## src/rtl/uart_pkg.sv

```systemverilog
`default_nettype none
// ============================================================================
// Module      : uart_pkg
// Description : Shared types and constants for the UART echo tester: FSM and
//               receiver state encodings, 8N1 frame sizes, helper function.
// Revision    : 1.0 - initial release
// ============================================================================
package uart_pkg;

    localparam int DATA_BITS            = 8;
    localparam int FRAME_BITS           = 10;
    localparam int DEFAULT_CLKS_PER_BIT = 104;

    typedef enum logic [2:0] {
        ST_IDLE      = 3'd0,
        ST_SEND      = 3'd1,
        ST_WAIT_ECHO = 3'd2,
        ST_CHECK     = 3'd3,
        ST_DONE      = 3'd4
    } state_t;

    typedef enum logic [1:0] {
        RX_IDLE  = 2'd0,
        RX_START = 2'd1,
        RX_DATA  = 2'd2,
        RX_STOP  = 2'd3
    } rx_state_t;

    // Saturating add of a small increment to an 8-bit error counter.
    function automatic logic [7:0] sat_add8(input logic [7:0] a, input logic [1:0] inc);
        logic [8:0] s;
        s = {1'b0, a} + {7'd0, inc};
        return s[8] ? 8'hFF : s[7:0];
    endfunction

endpackage
`default_nettype wire

```

## src/rtl/uart_frame_rx.sv

```systemverilog
`default_nettype none
// ============================================================================
// Module      : uart_frame_rx
// Description : 8N1 UART receiver: 2-FF synchronizer, falling-edge start
//               detection with mid-bit glitch reject, mid-bit data/stop
//               sampling, one-cycle valid pulse with framing error flag.
// Revision    : 1.0 - initial release
// ============================================================================
module uart_frame_rx
    import uart_pkg::*;
#(
    parameter int CLKS_PER_BIT = DEFAULT_CLKS_PER_BIT
) (
    input  logic       clk,
    input  logic       rst,
    input  logic       rx_i,
    output logic       rx_valid_o,
    output logic [7:0] rx_byte_o,
    output logic       frame_err_o
);

    localparam int CW = $clog2(CLKS_PER_BIT + 1);
    localparam logic [CW-1:0] FULL_LAST = CW'(CLKS_PER_BIT - 1);
    localparam logic [CW-1:0] HALF_LAST = CW'(CLKS_PER_BIT / 2 - 1);

    logic            sync1_q, sync2_q, prev_q;
    rx_state_t       state_q, state_d;
    logic [CW-1:0]   cnt_q, cnt_d;
    logic [2:0]      bit_q, bit_d;
    logic [7:0]      shift_q, shift_d;
    logic            valid_q, valid_d;
    logic [7:0]      byte_q, byte_d;
    logic            ferr_q, ferr_d;

    // Synchronize the asynchronous line and keep one delayed copy for edge detect.
    always_ff @(posedge clk) begin
        if (rst) begin
            sync1_q <= 1'b1;
            sync2_q <= 1'b1;
            prev_q  <= 1'b1;
        end else begin
            sync1_q <= rx_i;
            sync2_q <= sync1_q;
            prev_q  <= sync2_q;
        end
    end

    // Receiver state register.
    always_ff @(posedge clk) begin
        if (rst) begin
            state_q <= RX_IDLE;
            cnt_q   <= '0;
            bit_q   <= '0;
            shift_q <= '0;
            valid_q <= 1'b0;
            byte_q  <= '0;
            ferr_q  <= 1'b0;
        end else begin
            state_q <= state_d;
            cnt_q   <= cnt_d;
            bit_q   <= bit_d;
            shift_q <= shift_d;
            valid_q <= valid_d;
            byte_q  <= byte_d;
            ferr_q  <= ferr_d;
        end
    end

    // Frame sequencing: start re-check at half bit, then one sample per bit.
    always_comb begin
        state_d = state_q;
        cnt_d   = cnt_q;
        bit_d   = bit_q;
        shift_d = shift_q;
        valid_d = 1'b0;
        byte_d  = byte_q;
        ferr_d  = ferr_q;
        case (state_q)
            RX_IDLE: begin
                if (prev_q && !sync2_q) begin
                    state_d = RX_START;
                    cnt_d   = '0;
                end
            end
            RX_START: begin
                if (cnt_q == HALF_LAST) begin
                    cnt_d = '0;
                    bit_d = '0;
                    // A line already high again at mid start bit was a glitch.
                    state_d = sync2_q ? RX_IDLE : RX_DATA;
                end else begin
                    cnt_d = cnt_q + 1'b1;
                end
            end
            RX_DATA: begin
                if (cnt_q == FULL_LAST) begin
                    cnt_d   = '0;
                    shift_d = {sync2_q, shift_q[7:1]};
                    if (bit_q == 3'(DATA_BITS - 1)) begin
                        state_d = RX_STOP;
                    end else begin
                        bit_d = bit_q + 1'b1;
                    end
                end else begin
                    cnt_d = cnt_q + 1'b1;
                end
            end
            RX_STOP: begin
                if (cnt_q == FULL_LAST) begin
                    cnt_d   = '0;
                    valid_d = 1'b1;
                    byte_d  = shift_q;
                    ferr_d  = !sync2_q;
                    state_d = RX_IDLE;
                end else begin
                    cnt_d = cnt_q + 1'b1;
                end
            end
            default: state_d = RX_IDLE;
        endcase
    end

    assign rx_valid_o  = valid_q;
    assign rx_byte_o   = byte_q;
    assign frame_err_o = ferr_q;

endmodule
`default_nettype wire

```

## src/rtl/uart_echo_tester.sv

```systemverilog
`default_nettype none
// ============================================================================
// Module      : uart_echo_tester
// Description : UART echo initiator: sends SEED, SEED+1, ... on tx, checks
//               each echo received on rx, reports pass/fail/timeout and a
//               saturating error count.
// Revision    : 1.0 - initial release
// ============================================================================
module uart_echo_tester
    import uart_pkg::*;
#(
    parameter int         CLKS_PER_BIT   = DEFAULT_CLKS_PER_BIT,
    parameter int         TIMEOUT_CYCLES = 20000,
    parameter logic [7:0] SEED           = 8'h41
) (
    input  logic       clk,
    input  logic       rst,
    input  logic       start,
    input  logic [7:0] num_bytes,
    input  logic       rx,
    output logic       tx,
    output logic       busy,
    output logic       pass,
    output logic       fail,
    output logic       timeout,
    output logic [7:0] err_count,
    output logic [7:0] last_sent,
    output logic [7:0] last_rcvd
);

    localparam int CW = $clog2(CLKS_PER_BIT + 1);
    localparam int TW = $clog2(TIMEOUT_CYCLES + 1);
    localparam logic [CW-1:0] BIT_LAST = CW'(CLKS_PER_BIT - 1);
    localparam logic [TW-1:0] TMO_LAST = TW'(TIMEOUT_CYCLES - 1);

    logic       rx_valid;
    logic [7:0] rx_byte;
    logic       rx_ferr;

    uart_frame_rx #(.CLKS_PER_BIT(CLKS_PER_BIT)) u_rx (
        .clk         (clk),
        .rst         (rst),
        .rx_i        (rx),
        .rx_valid_o  (rx_valid),
        .rx_byte_o   (rx_byte),
        .frame_err_o (rx_ferr)
    );

    state_t        state_q, state_d;
    logic          tx_q, tx_d;
    logic          busy_q, busy_d;
    logic          pass_q, pass_d;
    logic          fail_q, fail_d;
    logic          tmo_flag_q, tmo_flag_d;
    logic [7:0]    err_q, err_d;
    logic [7:0]    last_sent_q, last_sent_d;
    logic [7:0]    last_rcvd_q, last_rcvd_d;
    logic [7:0]    byte_q, byte_d;
    logic [7:0]    remain_q, remain_d;
    logic [7:0]    shift_q, shift_d;
    logic [3:0]    bit_q, bit_d;
    logic [CW-1:0] cnt_q, cnt_d;
    logic          active_q, active_d;
    logic [TW-1:0] tmo_q, tmo_d;
    logic          hold_valid_q, hold_valid_d;
    logic [7:0]    hold_byte_q, hold_byte_d;
    logic          hold_ferr_q, hold_ferr_d;
    logic [1:0]    err_inc;

    // State register for the FSM, serializer, checker and holding register.
    always_ff @(posedge clk) begin
        if (rst) begin
            state_q      <= ST_IDLE;
            tx_q         <= 1'b1;
            busy_q       <= 1'b0;
            pass_q       <= 1'b0;
            fail_q       <= 1'b0;
            tmo_flag_q   <= 1'b0;
            err_q        <= '0;
            last_sent_q  <= '0;
            last_rcvd_q  <= '0;
            byte_q       <= '0;
            remain_q     <= '0;
            shift_q      <= '0;
            bit_q        <= '0;
            cnt_q        <= '0;
            active_q     <= 1'b0;
            tmo_q        <= '0;
            hold_valid_q <= 1'b0;
            hold_byte_q  <= '0;
            hold_ferr_q  <= 1'b0;
        end else begin
            state_q      <= state_d;
            tx_q         <= tx_d;
            busy_q       <= busy_d;
            pass_q       <= pass_d;
            fail_q       <= fail_d;
            tmo_flag_q   <= tmo_flag_d;
            err_q        <= err_d;
            last_sent_q  <= last_sent_d;
            last_rcvd_q  <= last_rcvd_d;
            byte_q       <= byte_d;
            remain_q     <= remain_d;
            shift_q      <= shift_d;
            bit_q        <= bit_d;
            cnt_q        <= cnt_d;
            active_q     <= active_d;
            tmo_q        <= tmo_d;
            hold_valid_q <= hold_valid_d;
            hold_byte_q  <= hold_byte_d;
            hold_ferr_q  <= hold_ferr_d;
        end
    end

    // Next-state logic: run sequencing, bit serializer, echo check, frame holding.
    always_comb begin
        state_d      = state_q;
        tx_d         = tx_q;
        busy_d       = busy_q;
        pass_d       = pass_q;
        fail_d       = fail_q;
        tmo_flag_d   = tmo_flag_q;
        err_d        = err_q;
        last_sent_d  = last_sent_q;
        last_rcvd_d  = last_rcvd_q;
        byte_d       = byte_q;
        remain_d     = remain_q;
        shift_d      = shift_q;
        bit_d        = bit_q;
        cnt_d        = cnt_q;
        active_d     = active_q;
        tmo_d        = tmo_q;
        hold_valid_d = hold_valid_q;
        hold_byte_d  = hold_byte_q;
        hold_ferr_d  = hold_ferr_q;
        err_inc      = 2'd0;

        case (state_q)
            ST_IDLE: begin
                if (start) begin
                    remain_d     = num_bytes;
                    pass_d       = 1'b0;
                    fail_d       = 1'b0;
                    tmo_flag_d   = 1'b0;
                    err_d        = '0;
                    busy_d       = 1'b1;
                    byte_d       = SEED;
                    active_d     = 1'b0;
                    hold_valid_d = 1'b0;
                    state_d      = (num_bytes == 8'd0) ? ST_DONE : ST_SEND;
                end
            end
            ST_SEND: begin
                if (!active_q) begin
                    // First SEND cycle launches the start bit on the next edge.
                    active_d    = 1'b1;
                    tx_d        = 1'b0;
                    shift_d     = byte_q;
                    bit_d       = '0;
                    cnt_d       = '0;
                    last_sent_d = byte_q;
                end else if (cnt_q == BIT_LAST) begin
                    cnt_d = '0;
                    if (bit_q == 4'(FRAME_BITS - 1)) begin
                        active_d = 1'b0;
                        tmo_d    = '0;
                        state_d  = ST_WAIT_ECHO;
                    end else begin
                        bit_d = bit_q + 1'b1;
                        if (bit_q == 4'(DATA_BITS)) begin
                            tx_d = 1'b1;
                        end else begin
                            tx_d    = shift_q[0];
                            shift_d = {1'b0, shift_q[7:1]};
                        end
                    end
                end else begin
                    cnt_d = cnt_q + 1'b1;
                end
            end
            ST_WAIT_ECHO: begin
                if (hold_valid_q) begin
                    state_d = ST_CHECK;
                end else if (tmo_q == TMO_LAST) begin
                    tmo_flag_d = 1'b1;
                    fail_d     = 1'b1;
                    state_d    = ST_DONE;
                end else begin
                    tmo_d = tmo_q + 1'b1;
                end
            end
            ST_CHECK: begin
                if (hold_ferr_q || (hold_byte_q != byte_q)) begin
                    err_inc = err_inc + 2'd1;
                end
                if (remain_q > 8'd1) begin
                    remain_d = remain_q - 1'b1;
                    byte_d   = byte_q + 1'b1;
                    state_d  = ST_SEND;
                end else begin
                    state_d = ST_DONE;
                end
            end
            ST_DONE: begin
                busy_d  = 1'b0;
                pass_d  = (err_q == 8'd0) && !tmo_flag_q;
                fail_d  = !((err_q == 8'd0) && !tmo_flag_q);
                state_d = ST_IDLE;
            end
            default: state_d = ST_IDLE;
        endcase

        // CHECK consumes the held frame; a newer frame always wins the slot.
        if (state_q == ST_CHECK) begin
            hold_valid_d = 1'b0;
        end
        if (rx_valid) begin
            last_rcvd_d = rx_byte;
            if (state_q != ST_IDLE && state_q != ST_DONE) begin
                if (hold_valid_q && state_q != ST_CHECK) begin
                    err_inc = err_inc + 2'd1;
                end
                hold_valid_d = 1'b1;
                hold_byte_d  = rx_byte;
                hold_ferr_d  = rx_ferr;
            end
        end
        err_d = sat_add8(err_d, err_inc);
    end

    assign tx        = tx_q;
    assign busy      = busy_q;
    assign pass      = pass_q;
    assign fail      = fail_q;
    assign timeout   = tmo_flag_q;
    assign err_count = err_q;
    assign last_sent = last_sent_q;
    assign last_rcvd = last_rcvd_q;

endmodule
`default_nettype wire

```

## config.mk

```make
export PLATFORM = asap7
export DESIGN_NAME = uart_echo_tester
export DESIGN_NICKNAME = d
export VERILOG_FILES = /design/src/rtl/uart_pkg.sv /design/src/rtl/uart_frame_rx.sv /design/src/rtl/uart_echo_tester.sv
export SDC_FILE = /design/constraint.sdc
export NUM_CORES = 1
export LEC_CHECK = 0
export BUFFER_PORTS_ARGS = -buffer_cell BUFx2_ASAP7_75t_R
export CAP_MARGIN = 20
export CORE_ASPECT_RATIO = 0.5
export CORE_MARGIN = 1.5
export CORE_UTILIZATION = 55
export CORNER = BC
export DETAILED_ROUTE_END_ITERATION = 7
export PLACE_DENSITY_LB_ADDON = 0.08
export SLEW_MARGIN = 15
export SYNTH_ARGS = -nofsm -noshare
export SYNTH_HDL_FRONTEND = slang
export SYNTH_SLANG_ARGS = --single-unit
```

## constraint.sdc

```tcl
# times in ps, capacitances in fF
create_clock -name clk -period 300 [get_ports clk]
set_input_delay 30 -clock clk [delete_from_list [all_inputs] [get_ports clk]]
set_output_delay 30 -clock clk [all_outputs]
set_load 2 [all_outputs]
```

======== Word-level counts from Yosys, hierarchy flattened ========
Index checks and enable logic that the tools add are counted.
storage, ports and cells
  register bits after elaboration ......... 126
  input bits .............................. 12
  output and inout bits ................... 29
  word-level logic and storage cells ...... 188
operators by class
  add/sub/neg operators ................... 9
  magnitude comparators ................... 1
  eq/ne operators ......................... 35
  mux-type cells .......................... 75
  bitwise operators ....................... 2
  reductions and logical operators ........ 37
operator list
  kind                     count
  $mux W8                  11
  $mux W15                 5
  $mux W7                  5
  $mux W3                  11
  $pmux W8 S2              2
  $pmux W15 S2             1
  $ne A2 B2 Y1 const B     11
  $pmux W7 S3              1
  $mux W1                  19
  $mux W2                  9
  $logic_not A8 Y1         2
  $reduce_and A4 Y1        4
  $add A15 B1 Y15 const B  1
  $eq A15 B15 Y1 const B   1
  $add A7 B1 Y7 const B    2
  $eq A7 B7 Y1 const B     2
  $mux W4                  3
  $ne A2 B1 Y1 const B     6
  $pmux W3 S4              1
  $reduce_and A2 Y1        6
  $reduce_bool A2 Y1       6
  $reduce_and A5 Y1        2
  $add A8 B2 Y9            1
  $add A8 B1 Y8 const B    1
  other kinds (29)         46

======== Depth between registers and ports, before layout ========
Gate-level depths: netlist of run 1.
  word-level depth ........................ 10
  depth in mapped cells ................... 9
  depth with buffers taken out ............ 6

======== Hierarchy ========
From an unflattened synthesis of run 1, not the netlist that was laid out.
unflattened totals
  cells, all modules ...................... 717
  area total of the unflattened synthesis .. 92.423 um^2
by module, submodules not included
  module            instances  cells each  area an instance (um^2)  sequential area each (um^2)
  uart_echo_tester  1          554         70.611                   27.119
  uart_frame_rx     1          163         21.812                   9.623

======== Worst setup path after synthesis of run 1 ========
Ideal clock, no wire load.
  kind .................................... flip-flop to flip-flop
  start point ............................. register cnt_q[0]
  end point ............................... register shift_q[4]
  library setup time ...................... 15.2 ps
  arrival ................................. 229.3 ps
  data required time ...................... 284.8 ps
  path slack .............................. 55.5 ps
  cell stages (with the launch flop) ...... 10
  buffers on the path ..................... 3
  clock period less this slack ............ 244.5 ps
  path through ............................ DFFHQNx1 > OR3x1 > OR5x1 > AO221x1 > BUFx6f > AO21x1 > BUFx6f > BUFx12f > NAND2x1 > OA211x2
on the way
  cells in the longest elaborated chain, start to end .. 3
RTL lines
  element                      line                     text
  start: declaration           uart_echo_tester.sv:62   logic [CW-1:0] cnt_q, cnt_d;
  start signal: assignment     uart_echo_tester.sv:106  cnt_q <= cnt_d;
  $eq A7 B7 Y1                 uart_echo_tester.sv:162  end else if (cnt_q == BIT_LAST) begin
  $ne A2 B1 Y1 (no line)       -
  $reduce_and A4 Y1 (no line)  -
  end signal: assignment       uart_echo_tester.sv:104  shift_q <= shift_d;
  end: declaration             uart_echo_tester.sv:60   logic [7:0] shift_q, shift_d;
Every way passes these cells.
A chain may end at the register's enable or synchronous reset.

======== Worst setup path in the final report of run 1 ========
  start point ............................. register state_q[1]
  end point ............................... register shift_q[7]
on the way
  cells in the longest elaborated chain, start to end .. 2
RTL lines
  element                      line                     text
  start: declaration           uart_echo_tester.sv:49   state_t state_q, state_d;
  start signal: assignment     uart_echo_tester.sv:93   state_q <= state_d;
  $eq A3 B1 Y1                 uart_echo_tester.sv:138  case (state_q)
  $reduce_and A4 Y1 (no line)  -
Every way passes these cells.

==> flow_summary.json, run 1 <==
{
  "yosys.area.top_type": "DFFHQNx1",
  "ir_drop_v": 0.007752,
  "critPathMaxStageDelay_ps": 59,
  "fin_skew_ps": 5.005,
  "hold_violations": 0,
  "crit_chain": "INVx1 -> OR3x1 -> AO221x1 -> AO21x1 -> AO22x1 -> AND2x2",
  "dpl-instance-area_sq_um": 95.63,
  "cts_buffers": 17,
  "maxCapViolCount": 0,
  "pre_cts_ws_ps": 46.75,
  "yosys-top-cells-area": "DFFHQNx1, OA211x2, NAND2x1",
  "fin_util_pct": 63.12,
  "syn_area_per_cell_sq_um": 0.1264,
  "antenna_left": 0,
  "root_buffer": "BUFx4",
  "drive_above_1_share_pct": 29.99,
  "tns_ps": 0,
  "num_rows": 33,
  "slew_headroom_pct": 63.88,
  "synth_top_area_share_pct": 39.43,
  "antenna_cells": 0,
  "hp-class": "in -> reg",
  "ys_seq_elements": 126,
  "cts_tree": "built",
  "grt_usage_pct": 7.992,
  "ys_async_sr_fraction_pct": 0,
  "p_per_area_mw_per_mm2": 22770,
  "postCtsSetupRepairBufs": 0,
  "final_area_sq_um": 103.3,
  "die_h_um": 12.20,
  "grt_pass1_vias": 6083,
  "hold_buffers": 9,
  "cts_buffer_depth": 2,
  "critPathRequiredTime_ps": 357,
  "critPathMaxFanout": 16,
  "routedWlPerCell_um": 1.964,
  "initial_core_util_pct": 56.96,
  "fmax_mhz": 3934,
  "drt-total-wl_mm": 1.675,
  "setup_ws_ps": 45.84,
  "cts_resized": 0,
  "period_needed_ps": 254.2,
  "fin_nets": 786,
  "dieArea_sq_um": 261.3,
  "start_kind": "flop",
  "insertion_delay_ps": 63,
  "dp_hpwl_mm": 1.156,
  "grt.overflow.total": 0,
  "path_clk_slew_ps": 11,
  "setup_violations": 0,
  "critical_path_class": "reg -> reg",
  "synth_fp_nets": 749,
  "grt_max_degree": 53,
  "synth-seq-area-share_pct": 39.43,
  "yosys_warnings": 1,
  "report.final.slew_viol_count": 0,
  "synth_common_cells": "DFFHQNx1, INVx1, OA211x2",
  "vias": 6536,
  "fin_crit_sh_pct": 84.72,
  "ios": 41,
  "cts_max_level": 4,
  "fp.dieW_um": 21.41,
  "rsz0062_at_grt": "false",
  "worst_ep_arrival_time_ps": 311,
  "grt_first_pass_wirelength_mm": 2.773,
  "netlist_instances": 737,
  "core-area_sq_um": 163.6,
  "clock-sinks": 126,
  "tightestPinTransition_ps": 115.6,
  "fillers": 855,
  "syn-cell-area_sq_um": 93.18,
  "status": "completed",
  "io_buffers": 40,
  "drtIter0Drc": 181,
  "synthFlopType": "DFFHQNx1",
  "synth.distinct_cells": 36,
  "place.gp.congestion": 0.5722,
  "endpoint_kind": "flop",
  "viasPerCell": 7.662,
  "dr.pass1.iters": 6,
  "critPathSlowestCell": "DFFHQNx1",
  "drc_errors": 0,
  "synth_most_common_cell": "DFFHQNx1",
  "area_delta_synth_final_pct": 10.81,
  "p_leak_uw": 0.06761
}
## layout by cell type, fill, tap and decap left out, drive strengths merged
cell type / instances
AND3: 29
NOR2: 31
OA211: 67
OR3: 43
NOR3: 2
NAND2: 66
XNOR2: 8
XOR2: 6
OAI21: 24
OR2: 17
OR4: 12
OA22: 2
OAI22: 3
AO211: 1
OR5: 10
AOI22: 1
AOI221: 2
OA31: 1
AO222: 1
AO221: 3
AND4: 12
AO32: 6
AOI21: 22
BUF: 89
DFFHQN: 126
AO22: 2
AO21: 58
OA21: 18
NAND3: 4
INV: 98
AND2: 20
AOI211: 3
## flip-flops by register name (all words and copies together), names as in the netlist, 2 cells and up
signal / cells
shift_q: 8
tmo_q: 15
err_count: 8
u_rx.cnt_q: 7
cnt_q: 7
u_rx.bit_q: 3
last_rcvd: 8
last_sent: 8
remain_q: 8
hold_byte_q: 8
u_rx.rx_byte_o: 8
byte_q: 8
bit_q: 4
u_rx.state_q: 2
state_q: 3
u_rx.shift_q: 8
## report_power, final
group / switching, uW / internal [uW] / total, uW
clock network: 291 / 630 / 921
logic: 327 / 278 / 605
registers: 70.9 / 754 / 825
## worst max-delay path, delay by kind of cell, from the launching register on
family / cells / cell delay (ps)
compound gates: 3 / 114
buf+inv: 1 / 20
flops: 1 / 59
simple gates: 2 / 54
## final cells by class
type                    count  area [sq um]  area share (%)
clock buffers              27         6.488           6.284
clock inverters             5        0.4811          0.4660
inverters                  93         4.082           3.954
multi-input cells         474         48.77           47.23
flip-flops and latches    126         36.74           35.58
repair buffers             62         4.768           4.617
well taps                  66         1.925           1.864
## stage by stage
stage	total power, uW	hold WS [ps]	instances
after floorplan	1389	30.38	737
after global placement	1438	30.54	812
after detailed placement	1443	30.82	812
after CTS	2358	1.224	853
after global routing	2414	0.8782	853
final	2351	3.684	853
## logic make-up after synthesis
group | Yosys count | share of synthesized area [%]
simple gates | 246 | 24.25
compound gates | 214 | 25.68
buf+inv | 137 | 8.230
flops | 126 | 39.43
xor+xnor | 14 | 2.410
## per-layer routing
metal	up-vias	wire length [um]	global-route usage, %
M2	3588	739	19.30
M7	-	0	0
M5	3	45	2.419
M6	0	0	0
M4	49	109	2.041
M3	262	780	15.19
M1	2634	-	-
## worst paths after layout
check                                                to  slack [ps]  cells after the start                    start
worst max register to register  shift_q[7]$_SDFFE_PP0P_          46                      6  state_q[1]$_SDFFE_PP0P_
worst max-delay path            shift_q[7]$_SDFFE_PP0P_          46                      6  state_q[1]$_SDFFE_PP0P_
worst min-delay path              cnt_q[2]$_SDFFE_PP0P_           4                      4                      rst
worst min register to register  u_rx.sync2_q$_SDFF_PP1_          31                      1  u_rx.sync1_q$_SDFF_PP1_
No activity file was read; power rests on OpenSTA's default activity.
==> inputs of run 2 (changes only) <==
==> constraint.sdc (replaced) <==
# times in ps, capacitances in fF
create_clock -name clk -period 250 [get_ports clk]
set_input_delay 25 -clock clk [delete_from_list [all_inputs] [get_ports clk]]
set_output_delay 25 -clock clk [all_outputs]
set_load 2 [all_outputs]
==> run 2 against run 1 <==
  * Combinational power increased by 28%
  * Sequential share of layout area is 0.37 points lower
  * Clock power up 6.5%
  * Core utilization rose by 0.67 points
  * Total power is 16% higher
  * Clock-buffer cell count is 2 lower
  * Clock skew is 1.1 ps lower
  * Wire length shrank 0.12%
  * Critical path depth unchanged
  * Sequential power rose by 18%
  * Die area did not move
  * Register-to-register slack lost 29 ps
  * Critical path type unchanged
  * Critical endpoint is now err_count[5]$_SDFF_PP0_
  * Largest power group unchanged
==> flow_summary.json, run 2 (synthesized netlist as in run 1, its figures left out) <==
{
  "grt_first_pass_wirelength_mm": 2.743,
  "fp.dieW_um": 21.41,
  "dpl-instance-area_sq_um": 97.26,
  "regMostFlops": "tmo_q",
  "drtIter0Drc": 158,
  "seq_power_share_pct": 35.7,
  "grt_max_degree": 65,
  "dr.pass1.iters": 5,
  "place.gp.congestion": 0.5530,
  "vias": 6564,
  "switching_share_pct": 30.44,
  "cts_tree": "built",
  "p_sw_uw": 830.2,
  "dp_hpwl_mm": 1.185,
  "initial_core_util_pct": 56.96,
  "combPwrFrac_pct": 28.3,
  "routedWlPerCell_um": 1.912,
  "antenna_cells": 0,
  "tns_ps": 0,
  "grt.overflow.total": 0,
  "core-area_sq_um": 163.6,
  "layout_common_cells": "DFFHQNx1, INVx1, OA211x2",
  "critical_path_class": "reg -> reg",
  "slew_headroom_pct": 60.22,
  "rsz0062_at_grt": "false",
  "fmax_mhz": 4289,
  "pwr-share-clk_pct": 36.0,
  "grt_usage_pct": 7.848,
  "p_per_area_mw_per_mm2": 26130,
  "cts_buffers": 17,
  "status": "completed",
  "insertion_delay_ps": 62,
  "tightestPinTransition_ps": 127.3,
  "viasPerCell": 7.502,
  "fin_nets": 808,
  "postCtsSetupRepairBufs": 0,
  "period_needed_ps": 233.1,
  "cts_max_level": 4,
  "critPathMaxFanout": 10,
  "antenna_left": 0,
  "grt_pass1_vias": 5965,
  "drt-total-wl_mm": 1.673,
  "fillers": 873,
  "worst_ep_arrival_time_ps": 286,
  "dieArea_sq_um": 261.3,
  "fin_crit_sh_pct": 93.26,
  "die_h_um": 12.20,
  "maxCapViolCount": 0,
  "drc_errors": 0,
  "setup_violations": 0,
  "clock-sinks": 126,
  "cts_buffer_depth": 2,
  "layout_commonest_cell": "DFFHQNx1",
  "io_buffers": 40,
  "area_delta_synth_final_pct": 11.99,
  "fin_skew_ps": 3.872,
  "largest_register_ffs": 15,
  "critPathRequiredTime_ps": 303,
  "p_leak_uw": 0.06932,
  "root_buffer": "BUFx4",
  "report.final.slew_viol_count": 0,
  "start_kind": "flop",
  "path_clk_slew_ps": 11,
  "endpoint_kind": "flop",
  "num_rows": 33,
  "hold_violations": 0,
  "final_area_sq_um": 104.3,
  "hp-class": "in -> reg",
  "ios": 41,
  "drive_above_1_share_pct": 31.89,
  "power.internal_uw": 1897,
  "ir_drop_v": 0.007315
}
run 2: changes by cell type in the layout (fill, tap and decap cells not counted):
cell	change
BUFx3	+17
BUFx6f	+1
BUFx12	-1
BUFx24	-2
BUFx2	+5
INVx5	+2
run 2: final cells by class:
type	instances	area (sq um)	share of cell area, %
Timing Repair Buffer	84	6.692	6.413
Inverter	93	4.082	3.912
Multi-Input combinational cell	474	48.77	46.74
Clock buffer	25	5.453	5.226
Tap cell	66	1.925	1.844
Clock inverter	7	0.6853	0.6567
Sequential cell	126	36.74	35.21
run 2: worst max-delay path, cell delays in order (launching register included):
cell      delay, ps
DFFHQNx1         56
AOI211x1         22
OA31x2           27
OR5x1            32
NAND3x1          40
OR2x2            28
OA211x2          19
run 2: metal layers:
layer	routed length, um	up-vias	global-route usage, %
M5	36	0	1.603
M1	-	2678	-
M3	772	301	14.62
M7	0	-	0
M6	0	0	0
M4	130	46	2.899
M2	733	3539	19.14
run 2: what timing repair did:
item	CTS	global route
resized for setup	0	0
hold buffers	11	2
endpoints found under the hold margin	13	2
run 2: power by group through the flow:
stage	clock network [uW]	registers [uW]	logic, uW
finish	981	974	772
global route	1020	978	807
CTS	990	973	772
detailed placement	0	996	765
global placement	0	996	759
floorplan	0	987	680
run 2: path summary, 6_finish.rpt:
kind                                start                  endpoint  slack (ps)  depth (start not counted)
setup / recovery  state_q[1]$_SDFFE_PP0P_   err_count[5]$_SDFF_PP0_          17                          6
hold / removal               num_bytes[1]  remain_q[1]$_SDFFE_PP0P_           4                          5
setup reg to reg  state_q[1]$_SDFFE_PP0P_   err_count[5]$_SDFF_PP0_          17                          6
hold reg to reg   u_rx.sync1_q$_SDFF_PP1_   u_rx.sync2_q$_SDFF_PP1_          31                          1
run 2: stage by stage:
stage               setup slack [ps]  cells  utilization, %  total power (uW)  hold WS [ps]
floorplan                      5.510    737               -              1666         29.55
finish                         16.86    875           63.79              2727         3.540
CTS                            19.22    873           63.70              2735       0.09153
detailed placement             14.62    830           59.46              1762         30.78
global route                   12.43    875           63.79              2800        0.7351
global placement               19.66    830           59.46              1756         31.78
==> inputs of run 3 (changes only) <==
--- a/config.mk
+++ b/config.mk
@@ -9,7 +9,7 @@
 export CAP_MARGIN = 20
 export CORE_ASPECT_RATIO = 0.5
 export CORE_MARGIN = 1.5
-export CORE_UTILIZATION = 55
+export CORE_UTILIZATION = 25
 export CORNER = BC
 export DETAILED_ROUTE_END_ITERATION = 7
 export PLACE_DENSITY_LB_ADDON = 0.08
==> run 3 against run 2 <==
  * Design area increased by 2.9%
  * Worst hold slack worse by 0.80 ps
  * Combinational power is 4.1% higher
  * Clock skew increased by 0.92 ps
  * Wire length up 21%
  * Register-to-register slack got worse by 2 ps
  * Global-route usage is 2.9 points lower
  * First-iteration DRC count fell by 26%
  * Largest cell class unchanged
==> flow_summary.json, run 3 (synthesized netlist as in run 1, its figures left out) <==
{
  "status": "completed",
  "cts_buffers": 17,
  "drt-m2-wl_um": 959,
  "fin_crit_sh_pct": 93.96,
  "initial_core_util_pct": 25.31,
  "core-area_sq_um": 368.1,
  "fin_util_pct": 29.18,
  "fmax_mhz": 4257,
  "clock-sinks": 126,
  "layout_commonest_cell": "DFFHQNx1",
  "worst_ep_arrival_time_ps": 288,
  "tns_ps": 0,
  "vias": 6529,
  "slew_headroom_pct": 61.87,
  "grt.overflow.total": 0,
  "viasPerCell": 6.953,
  "dieArea_sq_um": 504.6,
  "r2r_slack_ps": 15,
  "crit_chain": "OR5x1 -> OR5x1 -> OAI21x1 -> BUFx3 -> OAI21x1 -> OA211x2",
  "drt-total-wl_mm": 2.026,
  "dr_wl_m4_um": 72,
  "grt_usage_pct": 4.932,
  "critical_path_class": "reg -> reg",
  "drc_errors": 0,
  "start_kind": "flop",
  "hold_path_depth": 3,
  "insertion_delay_ps": 60,
  "period_needed_ps": 234.9,
  "drive_above_1_share_pct": 32.35,
  "hp-class": "in -> reg",
  "cts_buffer_depth": 2,
  "num_rows": 50,
  "hold_violations": 0,
  "die_h_um": 16.65,
  "setup_violations": 0,
  "fp.dieW_um": 30.30,
  "antenna_left": 0,
  "largest_register_ffs": 15,
  "critPathMaxFanout": 13,
  "drtIter0Drc": 117,
  "ir_drop_v": 0.007060,
  "grt_max_degree": 37,
  "tightestPinTransition_ps": 122.0,
  "routedWlPerCell_um": 2.158,
  "ios": 41,
  "rsz0062_at_grt": "false",
  "critPathMaxStageDelay_ps": 47,
  "io_buffers": 40,
  "antenna_cells": 0,
  "area_delta_synth_final_pct": 15.29,
  "report.final.slew_viol_count": 0,
  "layout_common_cells": "DFFHQNx1, INVx1, OA211x2",
  "p_per_area_mw_per_mm2": 27000,
  "regMostFlops": "tmo_q",
  "path_clk_slew_ps": 9,
  "grt_first_pass_wirelength_mm": 3.194,
  "postCtsSetupRepairBufs": 0,
  "cts_tree": "built",
  "grt_pass1_vias": 6175,
  "wl_m3_um": 942,
  "dp_hpwl_mm": 1.447,
  "dr.pass1.iters": 4,
  "maxCapViolCount": 0,
  "critPathSlowestCell": "OR5x1",
  "p_leak_uw": 0.07070,
  "root_buffer": "BUFx8",
  "place.gp.congestion": 0.5201,
  "endpoint_kind": "flop",
  "critPathRequiredTime_ps": 303,
  "fin_skew_ps": 4.788,
  "cts_max_level": 4,
  "fin_nets": 812,
  "reg2regPathDepth": 6
}
==> run 3: stage by stage <==
step	worst slack [ps]	std cells	hold slack [ps]	power, uW	cell area, sq um
finish	15.11	939	2.736	2900	107.4
global placement	15.21	897	30.83	1800	99.64
detailed placement	12.79	897	30.59	1797	99.64
global route	7.283	939	1.661	2997	107.4
CTS	14.90	939	0.2399	2930	107.4
floorplan	5.510	737	29.55	1666	93.18
==> run 3: final cells by class <==
class / count / area, sq um
Multi-Input combinational cell: 474 / 48.77
Timing Repair Buffer: 88 / 7.086
Clock buffer: 29 / 6.838
Clock inverter: 3 / 0.2187
Tap cell: 126 / 3.674
Fill cell: 1678 / 260.7
Sequential cell: 126 / 36.74
Inverter: 93 / 4.097
==> run 3: worst max-delay path, delay by kind of cell (launching register included) <==
family,cells,cell delay (ps)
and+or+nand+nor,2,92
AOI/OAI and AO/OA,3,59
buffers and inverters,1,31
DFF,1,44
==> run 3: final timing paths <==
check / startpoint / to
max: tmo_q[1]$_SDFFE_PP0P_ / tmo_q[9]$_SDFFE_PP0P_
min: rst / byte_q[4]$_SDFFE_PP0P_
max reg2reg: tmo_q[1]$_SDFFE_PP0P_ / tmo_q[9]$_SDFFE_PP0P_
min reg2reg: u_rx.sync1_q$_SDFF_PP1_ / u_rx.sync2_q$_SDFF_PP1_
==> run 3: per-layer routing <==
metal | vias to the layer above | GRT usage [%]
M7 | - | 0
M6 | 0 | 0
M5 | 2 | 1.418
M4 | 55 | 1.639
M3 | 164 | 9.205
M2 | 3622 | 11.78
M1 | 2686 | -
==> run 3: repair_timing <==
action                                 CTS  global route
hold buffers                            10             0
endpoints found under the hold margin   12             0
resized for setup                        0             0
==> run 3: power by group <==
part           internal [uW]  switching (uW)  leakage, uW
registers                908            61.8       0.0206
clock network            759             368      0.00677
logic                    372             432       0.0434
